<file path="src/rtl/pipe_pkg.sv">
// Shared pipeline definitions: hazard FSM state encodings, register-specifier
// width and the NOP word loaded into IF/ID on a flush.
package pipe_pkg;

  localparam int REG_W = 5;

  typedef enum logic [1:0] {
    ST_RUN  = 2'd0,
    ST_WAIT = 2'd1,
    ST_HALT = 2'd2
  } state_t;

  localparam logic [31:0] NOP_INSTR = 32'h0000_0000;

endpackage

</file>
<file path="src/rtl/hazard_ctrl_sat_counter.sv">
// W-bit saturating up-counter with enable; holds at all-ones instead of wrapping.
module sat_counter #(
  parameter int W = 16
) (
  input  logic         clk,
  input  logic         rst,
  input  logic         en,
  output logic [W-1:0] cnt
);

  logic [W-1:0] cnt_r;

  // Count register: increment when enabled unless already saturated.
  always_ff @(posedge clk or posedge rst) begin
    if (rst) begin
      cnt_r <= {W{1'b0}};
    end else if (en && (cnt_r != {W{1'b1}})) begin
      cnt_r <= cnt_r + {{(W-1){1'b0}}, 1'b1};
    end else begin
      cnt_r <= cnt_r;
    end
  end

  assign cnt = cnt_r;

endmodule

</file>
<file path="src/rtl/hazard_ctrl.sv">
// Pipeline hazard/freeze/halt control for the 5-stage core (Mealy control outputs).
// Define HAZARD_PERF_CNT_EN to build the stall/flush performance counters.
module hazard_ctrl
  import pipe_pkg::*;
#(
  parameter int REG_W = pipe_pkg::REG_W,
  parameter int CNT_W = 16
) (
  input  logic             clk,
  input  logic             rst,
  input  logic [REG_W-1:0] id_rs,
  input  logic [REG_W-1:0] id_rt,
  input  logic             id_uses_rs,
  input  logic             id_uses_rt,
  input  logic             ex_memread,
  input  logic [REG_W-1:0] ex_rt,
  input  logic             ex_branch_taken,
  input  logic             mem_busy,
  input  logic             halt_req,
  input  logic             resume,
  output logic             pc_we,
  output logic             ifid_we,
  output logic             ifid_flush,
  output logic             idex_flush,
  output logic [CNT_W-1:0] stall_cnt,
  output logic [CNT_W-1:0] flush_cnt,
  output logic [1:0]       state
);

  state_t state_r;
  state_t state_nxt_s;
  logic   load_use_s;
  logic   pc_we_s;
  logic   ifid_we_s;
  logic   ifid_flush_s;
  logic   idex_flush_s;

  // r0 is hard-wired zero, so a load targeting it never creates a dependency.
  assign load_use_s = ex_memread && (ex_rt != {REG_W{1'b0}}) &&
                      ((id_uses_rs && (id_rs == ex_rt)) ||
                       (id_uses_rt && (id_rt == ex_rt)));

  // State register.
  always_ff @(posedge clk or posedge rst) begin
    if (rst) begin
      state_r <= ST_RUN;
    end else begin
      state_r <= state_nxt_s;
    end
  end

  // Next state and prioritised control outputs.
  always_comb begin
    state_nxt_s  = ST_RUN;
    pc_we_s      = 1'b0;
    ifid_we_s    = 1'b0;
    ifid_flush_s = 1'b1;
    idex_flush_s = 1'b1;
    if (rst) begin
      state_nxt_s = ST_RUN;
    end else begin
      case (state_r)
        ST_HALT: begin
          ifid_flush_s = 1'b0;
          idex_flush_s = 1'b1;
          if (resume && !halt_req) begin
            state_nxt_s = ST_RUN;
          end else begin
            state_nxt_s = ST_HALT;
          end
        end
        ST_RUN, ST_WAIT: begin
          if (halt_req) begin
            ifid_flush_s = 1'b0;
            idex_flush_s = 1'b1;
            state_nxt_s  = ST_HALT;
          end else if (mem_busy) begin
            ifid_flush_s = 1'b0;
            idex_flush_s = 1'b0;
            state_nxt_s  = ST_WAIT;
          end else if (ex_branch_taken) begin
            // IF/ID write is enabled but the flush overrides it.
            pc_we_s      = 1'b1;
            ifid_we_s    = 1'b1;
            ifid_flush_s = 1'b1;
            idex_flush_s = 1'b1;
          end else if (load_use_s) begin
            ifid_flush_s = 1'b0;
            idex_flush_s = 1'b1;
          end else begin
            pc_we_s      = 1'b1;
            ifid_we_s    = 1'b1;
            ifid_flush_s = 1'b0;
            idex_flush_s = 1'b0;
          end
        end
        default: begin
          state_nxt_s = ST_RUN;
        end
      endcase
    end
  end

  assign pc_we      = pc_we_s;
  assign ifid_we    = ifid_we_s;
  assign ifid_flush = ifid_flush_s;
  assign idex_flush = idex_flush_s;
  assign state      = state_r;

`ifdef HAZARD_PERF_CNT_EN
  logic stall_en_s;
  logic flush_en_s;

  assign stall_en_s = !rst && !pc_we_s;
  assign flush_en_s = !rst && (state_r != ST_HALT) && !halt_req && !mem_busy &&
                      ex_branch_taken;

  sat_counter #(.W(CNT_W)) u_stall_cnt (
    .clk (clk),
    .rst (rst),
    .en  (stall_en_s),
    .cnt (stall_cnt)
  );

  sat_counter #(.W(CNT_W)) u_flush_cnt (
    .clk (clk),
    .rst (rst),
    .en  (flush_en_s),
    .cnt (flush_cnt)
  );
`else
  assign stall_cnt = {CNT_W{1'b0}};
  assign flush_cnt = {CNT_W{1'b0}};
`endif

endmodule

</file>
<file path="config.mk">
export PLATFORM = ihp-sg13g2
export DESIGN_NAME = hazard_ctrl
export DESIGN_NICKNAME = d
export VERILOG_FILES = /design/src/rtl/pipe_pkg.sv /design/src/rtl/hazard_ctrl_sat_counter.sv /design/src/rtl/hazard_ctrl.sv
export SDC_FILE = /design/constraint.sdc
export NUM_CORES = 1
export LEC_CHECK = 0
export ABC_AREA = 1
export CAP_MARGIN = 20
export CELL_PAD_IN_SITES_DETAIL_PLACEMENT = 0
export CELL_PAD_IN_SITES_GLOBAL_PLACEMENT = 2
export CORE_AREA = 30 30 93 96
export DETAILED_ROUTE_END_ITERATION = 16
export DIE_AREA = 0 0 123 126
export DONT_BUFFER_PORTS = 1
export GPL_TIMING_DRIVEN = 0
export PLACE_DENSITY = 0.69
export SYNTH_ARGS = -nofsm -noshare
export SYNTH_HDL_FRONTEND = slang
export SYNTH_SLANG_ARGS = --single-unit
</file>
<file path="constraint.sdc">
create_clock -name clk -period 1.4 [get_ports clk]
set_input_delay 0.07 -clock clk [delete_from_list [all_inputs] [get_ports clk]]
set_output_delay 0.07 -clock clk [all_outputs]
set_load 0.02 [all_outputs]
</file>
======== Word level (Yosys, flattened, before mapping) ========
Cells that the tools add are included.
storage, ports and cells
  flip-flop bits (word level) ............. 2
  input bits .............................. 24
  output and inout bits ................... 38
  word-level logic and storage cells ...... 37
operators by class
  equality and inequality tests ........... 4
  muxes and demuxes ....................... 22
  reductions and logical operators ........ 10
operator list
  operator                                        number
  two-way mux 1 bit                               17
  == test 5 bit                                   2
  two-way mux 2 bit                               3
  logical AND 1 bit                               5
  nonzero test 5 bit                              1
  case mux 2 bit (2 select lines)                 1
  == test 2 x 1 -> 1 bit (second input constant)  1
  == test 2 bit (second input constant)           1
  logical NOT 2 bit                               1
  case mux 1 bit (2 select lines)                 1
  OR reduction 2 bit                              1
  logical NOT 1 bit                               1
  logical OR 1 bit                                1

======== Longest topological paths before layout ========
Gate-level depths: netlist of run 1.
  depth in word-level cells ............... 10
  depth in mapped cells ................... 10
  mapped depth without buffers ............ 9

======== Worst setup path before layout of run 1 ========
Ideal clock, no wire load.
  path type ............................... register -> output
  from .................................... register state_r[1], in the netlist state[1]
  to ...................................... output port pc_we
  data arrival time ....................... 808 ps
  data required time ...................... 1,330 ps
  slack ................................... 522 ps
  cell stages (with the launch flop) ...... 6
  path buffers ............................ 1
  cells stage by stage .................... dfrbpq_1 > inv_1 > nand3_1 > nor2_1 > nor2b_1 > buf_1
on the way
  longest elaborated chain between the ends .. 4
  elaborated cells between the ends (all ways) .. 5
  those cells by class .................... eq/ne: 1; mux: 2; reduce/logical: 2
RTL lines
  element                                                      RTL line           RTL
  from (decl)                                                  hazard_ctrl.sv:30  state_t state_r;
  from (signal assigned)                                       hazard_ctrl.sv:48  state_r <= state_nxt_s;
  == test 2 x 1 -> 1 bit or logical NOT 2 bit (tied branches)  n/a
  OR reduction 2 bit (*)                                       n/a
  two-way mux 1 bit (*) (2 in series)                          n/a
  to (decl)                                                    hazard_ctrl.sv:21  output logic pc_we,
Every way passes the cells marked *; elsewhere a longest branch is shown, timed or not.

======== Worst setup path after layout of run 1 ========
Same ends and word-level chain as after synthesis.

==> impl_metrics.env, run 1 <==
export IMPL_status="complete, no violations"
export IMPL_worst_r2r_setup_slack_ps=640
export IMPL_wire_per_inst_um=25.09
export IMPL_hpwl_detailed_um=2939
export IMPL_regArea_sq_um=97.98
export IMPL_hold_end="state[0]"
export IMPL_drcViolationCount=0
export IMPL_post_cts_repair_setup_buffers=0
export IMPL_design_die_area_sq_um=15500
export IMPL_cts_resized=0
export IMPL_tap_cells=0
export IMPL_area_growth_synth_to_final_pct=33.33
export IMPL_grt_pass1_vias=456
export IMPL_r2r_worst_path_cells=3
export IMPL_p_per_cell_area_nw_per_um2=230.4
export IMPL_headroom_to_the_max_slew_limit_pct=89.17
export IMPL_final_cell_area_sq_um=1074
export IMPL_finalSetupViolations=0
export IMPL_detailed_place_area_sq_um=1031
export IMPL_crit_type="reg -> out"
export IMPL_worstSkewPairLatency_ps=130
export IMPL_nFillCells=305
export IMPL_antenna_violations_before_repair=0
export IMPL_via_per_inst=3.379
export IMPL_boundaryPins=62
export IMPL_drtPass1Iterations=3
export IMPL_hold_path_class="in -> reg"
export IMPL_weighted_congestion_at_the_end_of_routability_driven_global_placement=0.5492
export IMPL_via_count=419
export IMPL_max_fanout_violation_count=0
export IMPL_cts_buffers_inserted=3
export IMPL_path_max_fanout=6
export IMPL_htree_levels=1
export IMPL_grt_overflow=0
export IMPL_die_h_um=126
export IMPL_grt_first_pass_wirelength_um=4240
export IMPL_flop_and_latch_count_out_of_synthesis=2
export IMPL_min_from="rst"
export IMPL_grt_setup_unrepaired="false"
export IMPL_antennaDiodeCount=0
export IMPL_cts_sinks=2
export IMPL_worst_endpoint_required_ps=1330
export IMPL_postCtsHoldBufs=1
export IMPL_library_cell_used_as_clock_root_buffer="sg13g2_buf_2"
export IMPL_final_min_clock_period_ps=1151
export IMPL_timing_worst_slew_pin_value_ps=271.6
export IMPL_clk_pin_slew_ps=20
export IMPL_leakage_nw=182.2
export IMPL_timing_hold_ws_ps=10.09
export IMPL_post_route_cells_drive_above_1_share_pct=5.645
export IMPL_yosys_cell_types_count=19
export IMPL_cts_tree="built"
export IMPL_worst_skew_ps=1.178
export IMPL_synth_seq_area_share_pct=12.16
export IMPL_die_width_um=123
export IMPL_crit_arrival_ps=1080
export IMPL_largest_reg_flops=2
export IMPL_worst_r2r_endpoint="state[1]"
export IMPL_dr_iter_0_viols=12
export IMPL_synth_warnings=1
export IMPL_report_final_slew_viol_count=0
export IMPL_netlist_instances=89
export IMPL_post_synth_cell_area_avg_sq_um=9.052
export IMPL_multi_input_comb_area_sq_um=408.2
export IMPL_irDropWorstVdd_v=0.0002958
export IMPL_grt_start_max_net_pins=7
export IMPL_initial_utilization_pct=20.09
export IMPL_numPortBuffers=0
export IMPL_core_sq_um=4010
export IMPL_nets=150
export IMPL_final_hold_violating_endpoints=0
export IMPL_crit_reg2reg_launch="state[1]"
export IMPL_mapped_area_sq_um=805.6
export IMPL_postRouteAntennaNets=0
export IMPL_wl_um=3111
export IMPL_worstSetupEndpointType="output pin"
export IMPL_min_path_cells=1
export IMPL_clockBufferDepth=2
export IMPL_layout_worst_path_cycle_share_pct=82.18
export IMPL_maxCapViolCount=0
export IMPL_track_usage_pct=2.751
export IMPL_placementRows=17
export IMPL_setup_tns_final_ps=0
export IMPL_startpoint_type="flip-flop"
export IMPL_max_freq_ghz=0.8691
cell usage after synthesis (all sizes together):
cell     n  area share, %
nand3    2            2.3
nor2     7            6.3
nor2b    3            3.8
buf     33             30
a21oi    2            2.3
o21ai    2            2.3
or3      1            1.6
nand2   15             14
xor2     2            3.6
xnor2    3            5.4
nor4     3            4.1
nand2b   3            3.4
dfrbpq   2             12
tielo    1           0.90
inv      9            6.5
a221oi   1            1.8
per-stage QoR:
stage	power (mW)	setup slack (ps)	utilization, %	cells
2_1_floorplan	0.1683	522.5	-	120
3_3_place_gp	0.1747	360.9	25.70	120
3_5_place_dp	0.1751	362.6	25.70	120
4_1_cts	0.2419	215.8	26.79	124
5_1_grt	0.2694	151.6	26.79	124
6_report	0.2474	249.4	26.79	124
worst max-delay path by stage:
stage,startpoint,to,slack (ps)
after floorplan,state[1],pc_we,520
after global placement,state[1],pc_we,360
after detailed placement,state[1],pc_we,360
after CTS,state[1],pc_we,220
after global routing,state[1],pc_we,150
final,state[1],pc_we,250
layer usage:
layer,wire length (um),up-vias,track usage (%)
Metal5,0,-,0
Metal4,0,0,0
Metal3,1337,0,4.232
Metal2,1773,139,7.141
Metal1,-,280,-
area by class of cell:
| cell class | instances | share of cell area (%) |
|---|---|---|
| Inverter | 9 | 4.899 |
| Timing Repair Buffer | 1 | 1.520 |
| Sequential cell | 2 | 9.122 |
| Tie cell | 32 | 21.62 |
| Multi-Input combinational cell | 44 | 38.01 |
| Buffer | 33 | 22.30 |
| Clock buffer | 3 | 2.534 |
cells in the final DEF (no fill, tap or decap), drive strengths merged:
cell,count
or3,1
o21ai,2
nand2,15
a221oi,1
nand2b,3
dfrbpq,2
xor2,2
nand3,2
xnor2,3
dlygate4sd3,1
nor2,7
a21oi,2
nor2b,3
inv,9
tielo,32
buf,36
nor4,3
report_power, final:
part / switching [mW] / internal (mW)
sequential: 0.00451 / 0.0806
combinational: 0.0652 / 0.0332
clock: 0.0223 / 0.0416
total: 0.0920 / 0.155
cell families (layout without fill, tap and decap cells):
logic type,count (synthesis),in the layout,synth area share (%)
AO/OA/AOI/OAI,5,5,6.306
XOR/XNOR,5,5,9.009
buffers and inverters,42,46,36.26
flip-flops,2,2,12.16
other,1,32,0.9009
AND/OR/NAND/NOR,34,34,35.36
critical path, cell delays in order, from the launching register on:
cell,delay [ps]
sg13g2_dfrbpq_1,260
sg13g2_inv_1,70
sg13g2_nand3_1,90
sg13g2_nor2_1,70
sg13g2_nor2b_1,260
sg13g2_buf_1,190
Power figures use the tool's default switching activity.
==> inputs of run 2 (changes only) <==
==> constraint.sdc (replaced) <==
create_clock -name clk -period 1.2 [get_ports clk]
set_input_delay 0.06 -clock clk [delete_from_list [all_inputs] [get_ports clk]]
set_output_delay 0.06 -clock clk [all_outputs]
set_load 0.02 [all_outputs]
==> impl_metrics.env, run 2 (synthesized netlist as in run 1, its figures left out) <==
export IMPL_report_final_slew_viol_count=0
export IMPL_design_die_area_sq_um=15500
export IMPL_hold_path_class="in -> reg"
export IMPL_grt_overflow=0
export IMPL_final_cell_area_sq_um=1110
export IMPL_largest_reg_flops=2
export IMPL_max_freq_ghz=0.9624
export IMPL_worst_skew_ps=1.588
export IMPL_leakage_nw=180.7
export IMPL_maxCapViolCount=0
export IMPL_setup_tns_final_ps=0
export IMPL_grt_first_pass_wirelength_um=4240
export IMPL_tap_cells=0
export IMPL_grt_setup_unrepaired="false"
export IMPL_crit_arrival_ps=980
export IMPL_clk_pin_slew_ps=20
export IMPL_drcViolationCount=0
export IMPL_cts_sinks=2
export IMPL_finalPower_uw=292.2
export IMPL_grt_start_max_net_pins=7
export IMPL_path_max_fanout=6
export IMPL_p_per_cell_area_nw_per_um2=263.1
export IMPL_max_fanout_violation_count=0
export IMPL_irDropWorstVdd_v=0.0003451
export IMPL_nFillCells=303
export IMPL_post_route_util_pct=27.69
export IMPL_multi_input_comb_area_sq_um=411.9
export IMPL_detailed_place_area_sq_um=1031
export IMPL_nets=152
export IMPL_cts_tree="built"
export IMPL_mostFrequentLayoutCell="sg13g2_buf_1"
export IMPL_wire_per_inst_um=25.13
export IMPL_cts_buffers_inserted=3
export IMPL_post_route_cells_drive_above_1_share_pct=6.349
export IMPL_area_growth_synth_to_final_pct=37.84
export IMPL_layout_cells_most_common_list="sg13g2_buf_1, sg13g2_tielo, sg13g2_nand2_1, sg13g2_inv_1, sg13g2_nor2_1"
export IMPL_die_width_um=123
export IMPL_finalSetupViolations=0
export IMPL_core_sq_um=4010
export IMPL_htree_levels=1
export IMPL_wl_um=3166
export IMPL_startpoint_type="flip-flop"
export IMPL_placementRows=17
export IMPL_die_h_um=126
export IMPL_regArea_sq_um=97.98
export IMPL_initial_utilization_pct=20.09
export IMPL_via_count=434
export IMPL_numPortBuffers=0
export IMPL_worst_endpoint_required_ps=1140
export IMPL_grt_pass1_vias=456
export IMPL_status="complete, no violations"
export IMPL_antennaDiodeCount=0
export IMPL_timing_worst_slew_pin_value_ps=269.6
export IMPL_layout_worst_path_cycle_share_pct=86.59
export IMPL_dr_iter_0_viols=11
export IMPL_final_hold_violating_endpoints=0
export IMPL_track_usage_pct=2.751
export IMPL_boundaryPins=62
export IMPL_via_per_inst=3.444
export IMPL_worstSkewPairLatency_ps=130
export IMPL_weighted_congestion_at_the_end_of_routability_driven_global_placement=0.5492
export IMPL_clockBufferDepth=2
export IMPL_antenna_violations_before_repair=0
export IMPL_library_cell_used_as_clock_root_buffer="sg13g2_buf_2"
export IMPL_headroom_to_the_max_slew_limit_pct=89.25
export IMPL_worstSetupEndpointType="output pin"
export IMPL_post_cts_repair_setup_buffers=0
export IMPL_hpwl_detailed_um=2939
export IMPL_postRouteAntennaNets=0
export IMPL_drtPass1Iterations=3
export IMPL_crit_type="reg -> out"
export IMPL_final_min_clock_period_ps=1039
[run 2: changes by cell type in the layout (fill, tap and decap cells not counted), sizes merged]
cell,before,now
dlygate4sd3,1,3
[run 2: worst paths after layout]
check                           startpoint        to  slack (ps)  cells past startpoint
min in group asynchronous              rst  state[0]          80                      1
worst max-delay path              state[1]     pc_we         160                      5
worst min register to register    state[0]  state[1]         420                      1
worst max register to register    state[1]  state[0]         170                      2
worst min-delay path              halt_req  state[1]          60                      2
max in group asynchronous              rst  state[1]        1100                      1
[run 2: metrics by stage]
step	hold WS (ps)	setup slack, ps	std cells
after global routing	54.37	70.01	126
final	63.24	160.9	126
after detailed placement	124.7	172.6	120
after CTS	0.6235	25.85	124
after floorplan	115.8	332.5	120
after global placement	123.1	170.9	120
[run 2: timing repair]
action | 4_1_cts | 5_1_grt
hold endpoints to repair | 1 | 1
hold buffers | 1 | 2
gates resized for setup | 0 | 1
endpoints found under the setup margin | 0 | 1
[run 2: where the power goes]
part           internal, mW  switching, mW
clock                0.0485         0.0255
combinational        0.0420         0.0768
sequential           0.0940        0.00514
[run 2: metal layers]
layer | wire [um] | vias to the layer above | part of all wire, % | track usage, %
Metal5 | 0 | - | 0 | 0
Metal4 | 9 | 0 | 0.28 | 0
Metal3 | 1351 | 2 | 43 | 4.232
Metal2 | 1805 | 148 | 57 | 7.141
Metal1 | - | 284 | - | -
[run 2: area by class of cell]
class | instances | area share (%)
inverters | 9 | 4.739
flip-flops and latches | 2 | 8.824
multi-input cells | 44 | 37.09
plain buffers | 33 | 21.57
repair buffers | 3 | 4.412
tie cells | 32 | 20.92
clock buffers | 3 | 2.451
[run 2: worst max-delay path: stages, from the launching register on]
cell and delay, ps:
sg13g2_dfrbpq_1 260, sg13g2_inv_1 70, sg13g2_nand3_1 90, sg13g2_nor2_1 70, sg13g2_nor2b_2 190, sg13g2_buf_1 160
==> inputs of run 3 (changes only) <==
--- a/config.mk
+++ b/config.mk
@@ -15,6 +15,8 @@
 export DONT_BUFFER_PORTS = 1
 export GPL_TIMING_DRIVEN = 0
 export PLACE_DENSITY = 0.69
+export REMOVE_ABC_BUFFERS = 1
+export SLEW_MARGIN = 20
 export SYNTH_ARGS = -nofsm -noshare
 export SYNTH_HDL_FRONTEND = slang
 export SYNTH_SLANG_ARGS = --single-unit
==> impl_metrics.env, run 3 (synthesized netlist as in run 1, its figures left out) <==
export IMPL_status="complete, no violations"
export IMPL_worst_r2r_setup_slack_ps=420
export IMPL_final_min_clock_period_ps=1055
export IMPL_worst_endpoint_required_ps=1140
export IMPL_headroom_to_the_max_slew_limit_pct=84.72
export IMPL_min_path_cells=1
export IMPL_hpwl_detailed_um=2838
export IMPL_path_cells="inv_1 -> nand3_1 -> nor2_1 -> nor2b_1"
export IMPL_boundaryPins=62
export IMPL_path_max_fanout=6
export IMPL_grt_pass1_vias=444
export IMPL_cp_num_buf_inv=1
export IMPL_timing_hold_ws_ps=3.536
export IMPL_wire_per_inst_um=33.02
export IMPL_mostFrequentLayoutCell="sg13g2_tielo"
export IMPL_die_h_um=126
export IMPL_grt_first_pass_wirelength_um=4060
export IMPL_leakage_nw=198.6
export IMPL_comb_power_share_pct=34.7
export IMPL_post_layout_nonfiller_instances=91
export IMPL_via_per_inst=4.132
export IMPL_clk_pin_slew_ps=20
export IMPL_via_count=376
export IMPL_placementRows=17
export IMPL_cell_internal_pwr_uw=164.3
export IMPL_setup_slack_after_placement_ps=263.0
export IMPL_crit_arrival_ps=990
export IMPL_grt_overflow=0
export IMPL_p_per_cell_area_nw_per_um2=315.6
export IMPL_timing_critical_path_depth=4
export IMPL_report_final_slew_viol_count=0
export IMPL_crit_path_top_delay_cell="sg13g2_nor2b_1"
export IMPL_max_fanout_violation_count=0
export IMPL_crit_reg2reg_launch="state[1]"
export IMPL_post_cts_repair_setup_buffers=0
export IMPL_die_width_um=123
export IMPL_grt_start_max_net_pins=7
export IMPL_grt_setup_unrepaired="false"
export IMPL_worst_skew_ps=0.5294
export IMPL_track_usage_pct=2.674
export IMPL_dr_iter_0_viols=10
export IMPL_postRouteAntennaNets=0
export IMPL_hold_path_class="in -> reg"
export IMPL_timing_worst_slew_pin_value_ps=383.2
export IMPL_worst_slack_ps=145.4
export IMPL_max_freq_ghz=0.9482
export IMPL_power_net_switching_uw=98.91
export IMPL_timing_critical_path_max_delay_family="simple AND/OR/NAND/NOR gates"
export IMPL_antennaDiodeCount=0
export IMPL_drcViolationCount=0
export IMPL_startpoint_type="flip-flop"
export IMPL_layout_worst_path_cycle_share_pct=87.89
export IMPL_final_hold_violating_endpoints=0
export IMPL_setup_tns_final_ps=0
export IMPL_design_die_area_sq_um=15500
export IMPL_r2r_worst_path_cells=3
export IMPL_library_cell_used_as_clock_root_buffer="sg13g2_buf_2"
export IMPL_layout_cells_most_common_list="sg13g2_tielo, sg13g2_nand2_1, sg13g2_inv_1, sg13g2_nor2_1"
export IMPL_tap_cells=0
export IMPL_cts_tree="built"
export IMPL_crit_end="ifid_we"
export IMPL_finalSetupViolations=0
export IMPL_worstSetupEndpointType="output pin"
export IMPL_irDropWorstVdd_v=0.0002772
export IMPL_htree_levels=1
export IMPL_antenna_violations_before_repair=0
export IMPL_weighted_congestion_at_the_end_of_routability_driven_global_placement=0.5725
export IMPL_detailed_place_area_sq_um=791.1
export IMPL_initial_utilization_pct=20.09
export IMPL_wl_um=3005
export IMPL_worstSkewPairLatency_ps=130
export IMPL_maxCapViolCount=0
export IMPL_numPortBuffers=0
export IMPL_p_sw_share_pct=37.55
export IMPL_post_route_cells_drive_above_1_share_pct=7.692
export IMPL_clockBufferDepth=2
export IMPL_clkPwrFrac_pct=27.6
export IMPL_place_inst=87
export IMPL_worst_r2r_endpoint="state[1]"
export IMPL_area_growth_synth_to_final_pct=3.604
export IMPL_startpoint="state[1]"
export IMPL_core_sq_um=4010
export IMPL_nets=117
export IMPL_largest_reg_flops=2
export IMPL_drtPass1Iterations=2
export IMPL_portion_of_total_power_attributed_to_sequential_cells_pct=37.7
export IMPL_crit_type="reg -> out"
export IMPL_cpPeakStageDelay_ps=350
export IMPL_cts_buffers_inserted=3
export IMPL_cts_sinks=2
export IMPL_final_cell_area_sq_um=834.6
## run 3: changes by cell type in the layout (fill, tap and decap cells not counted)
cell and change:
sg13g2_dlygate4sd3_1 -2, sg13g2_nor2b_1 +1, sg13g2_buf_1 -33, sg13g2_nor2b_2 -1
## run 3: final cells by class
class                           instances  area, sq um
Sequential cell                         2        97.98
Inverter                                9        52.62
Timing Repair Buffer                    1        16.33
Tie cell                               32        232.2
Fill cell                             295         3175
Multi-Input combinational cell         44        408.2
Clock buffer                            3        27.22
## run 3: power by group through the flow
stage	logic (mW)	registers, mW	clock network [mW]
after floorplan	0.0766	0.0986	0
after global placement	0.0826	0.0997	0
after detailed placement	0.0829	0.0999	0
after CTS	0.0851	0.0992	0.0747
after global routing	0.105	0.0996	0.0809
final	0.0915	0.0993	0.0726
## run 3: how the worst min path moves through the flow
stage | start | end
2_1_floorplan | rst | state[1]
3_3_place_gp | rst | state[1]
3_5_place_dp | rst | state[1]
4_1_cts | halt_req | state[0]
5_1_grt | rst | state[0]
6_report | rst | state[0]
## run 3: timing repair
item | 4_1_cts | 5_1_grt
resized for setup | 0 | 0
endpoints found under the hold margin | 1 | 0
hold buffers | 1 | 0
## run 3: through the flow
stage / utilization [%] / power [mW]
CTS: 20.81 / 0.2590
finish: 20.81 / 0.2634
floorplan: - / 0.1752
global route: 20.81 / 0.2852
global placement: 19.73 / 0.1824
detailed placement: 19.73 / 0.1827
## run 3: per-layer routing
metal	up-vias	track usage, %	share of wire, %	wire length, um
Metal4	0	0	0.47	14
Metal2	158	6.364	51	1547
Metal1	214	-	-	-
Metal3	4	4.548	48	1442
Metal5	-	0	0	0
## run 3: worst register-to-register path, stage by stage (launching register included)
cell and delay [ps]:
sg13g2_dfrbpq_1 290, sg13g2_inv_1 80, sg13g2_or3_1 140, sg13g2_a221oi_1 120
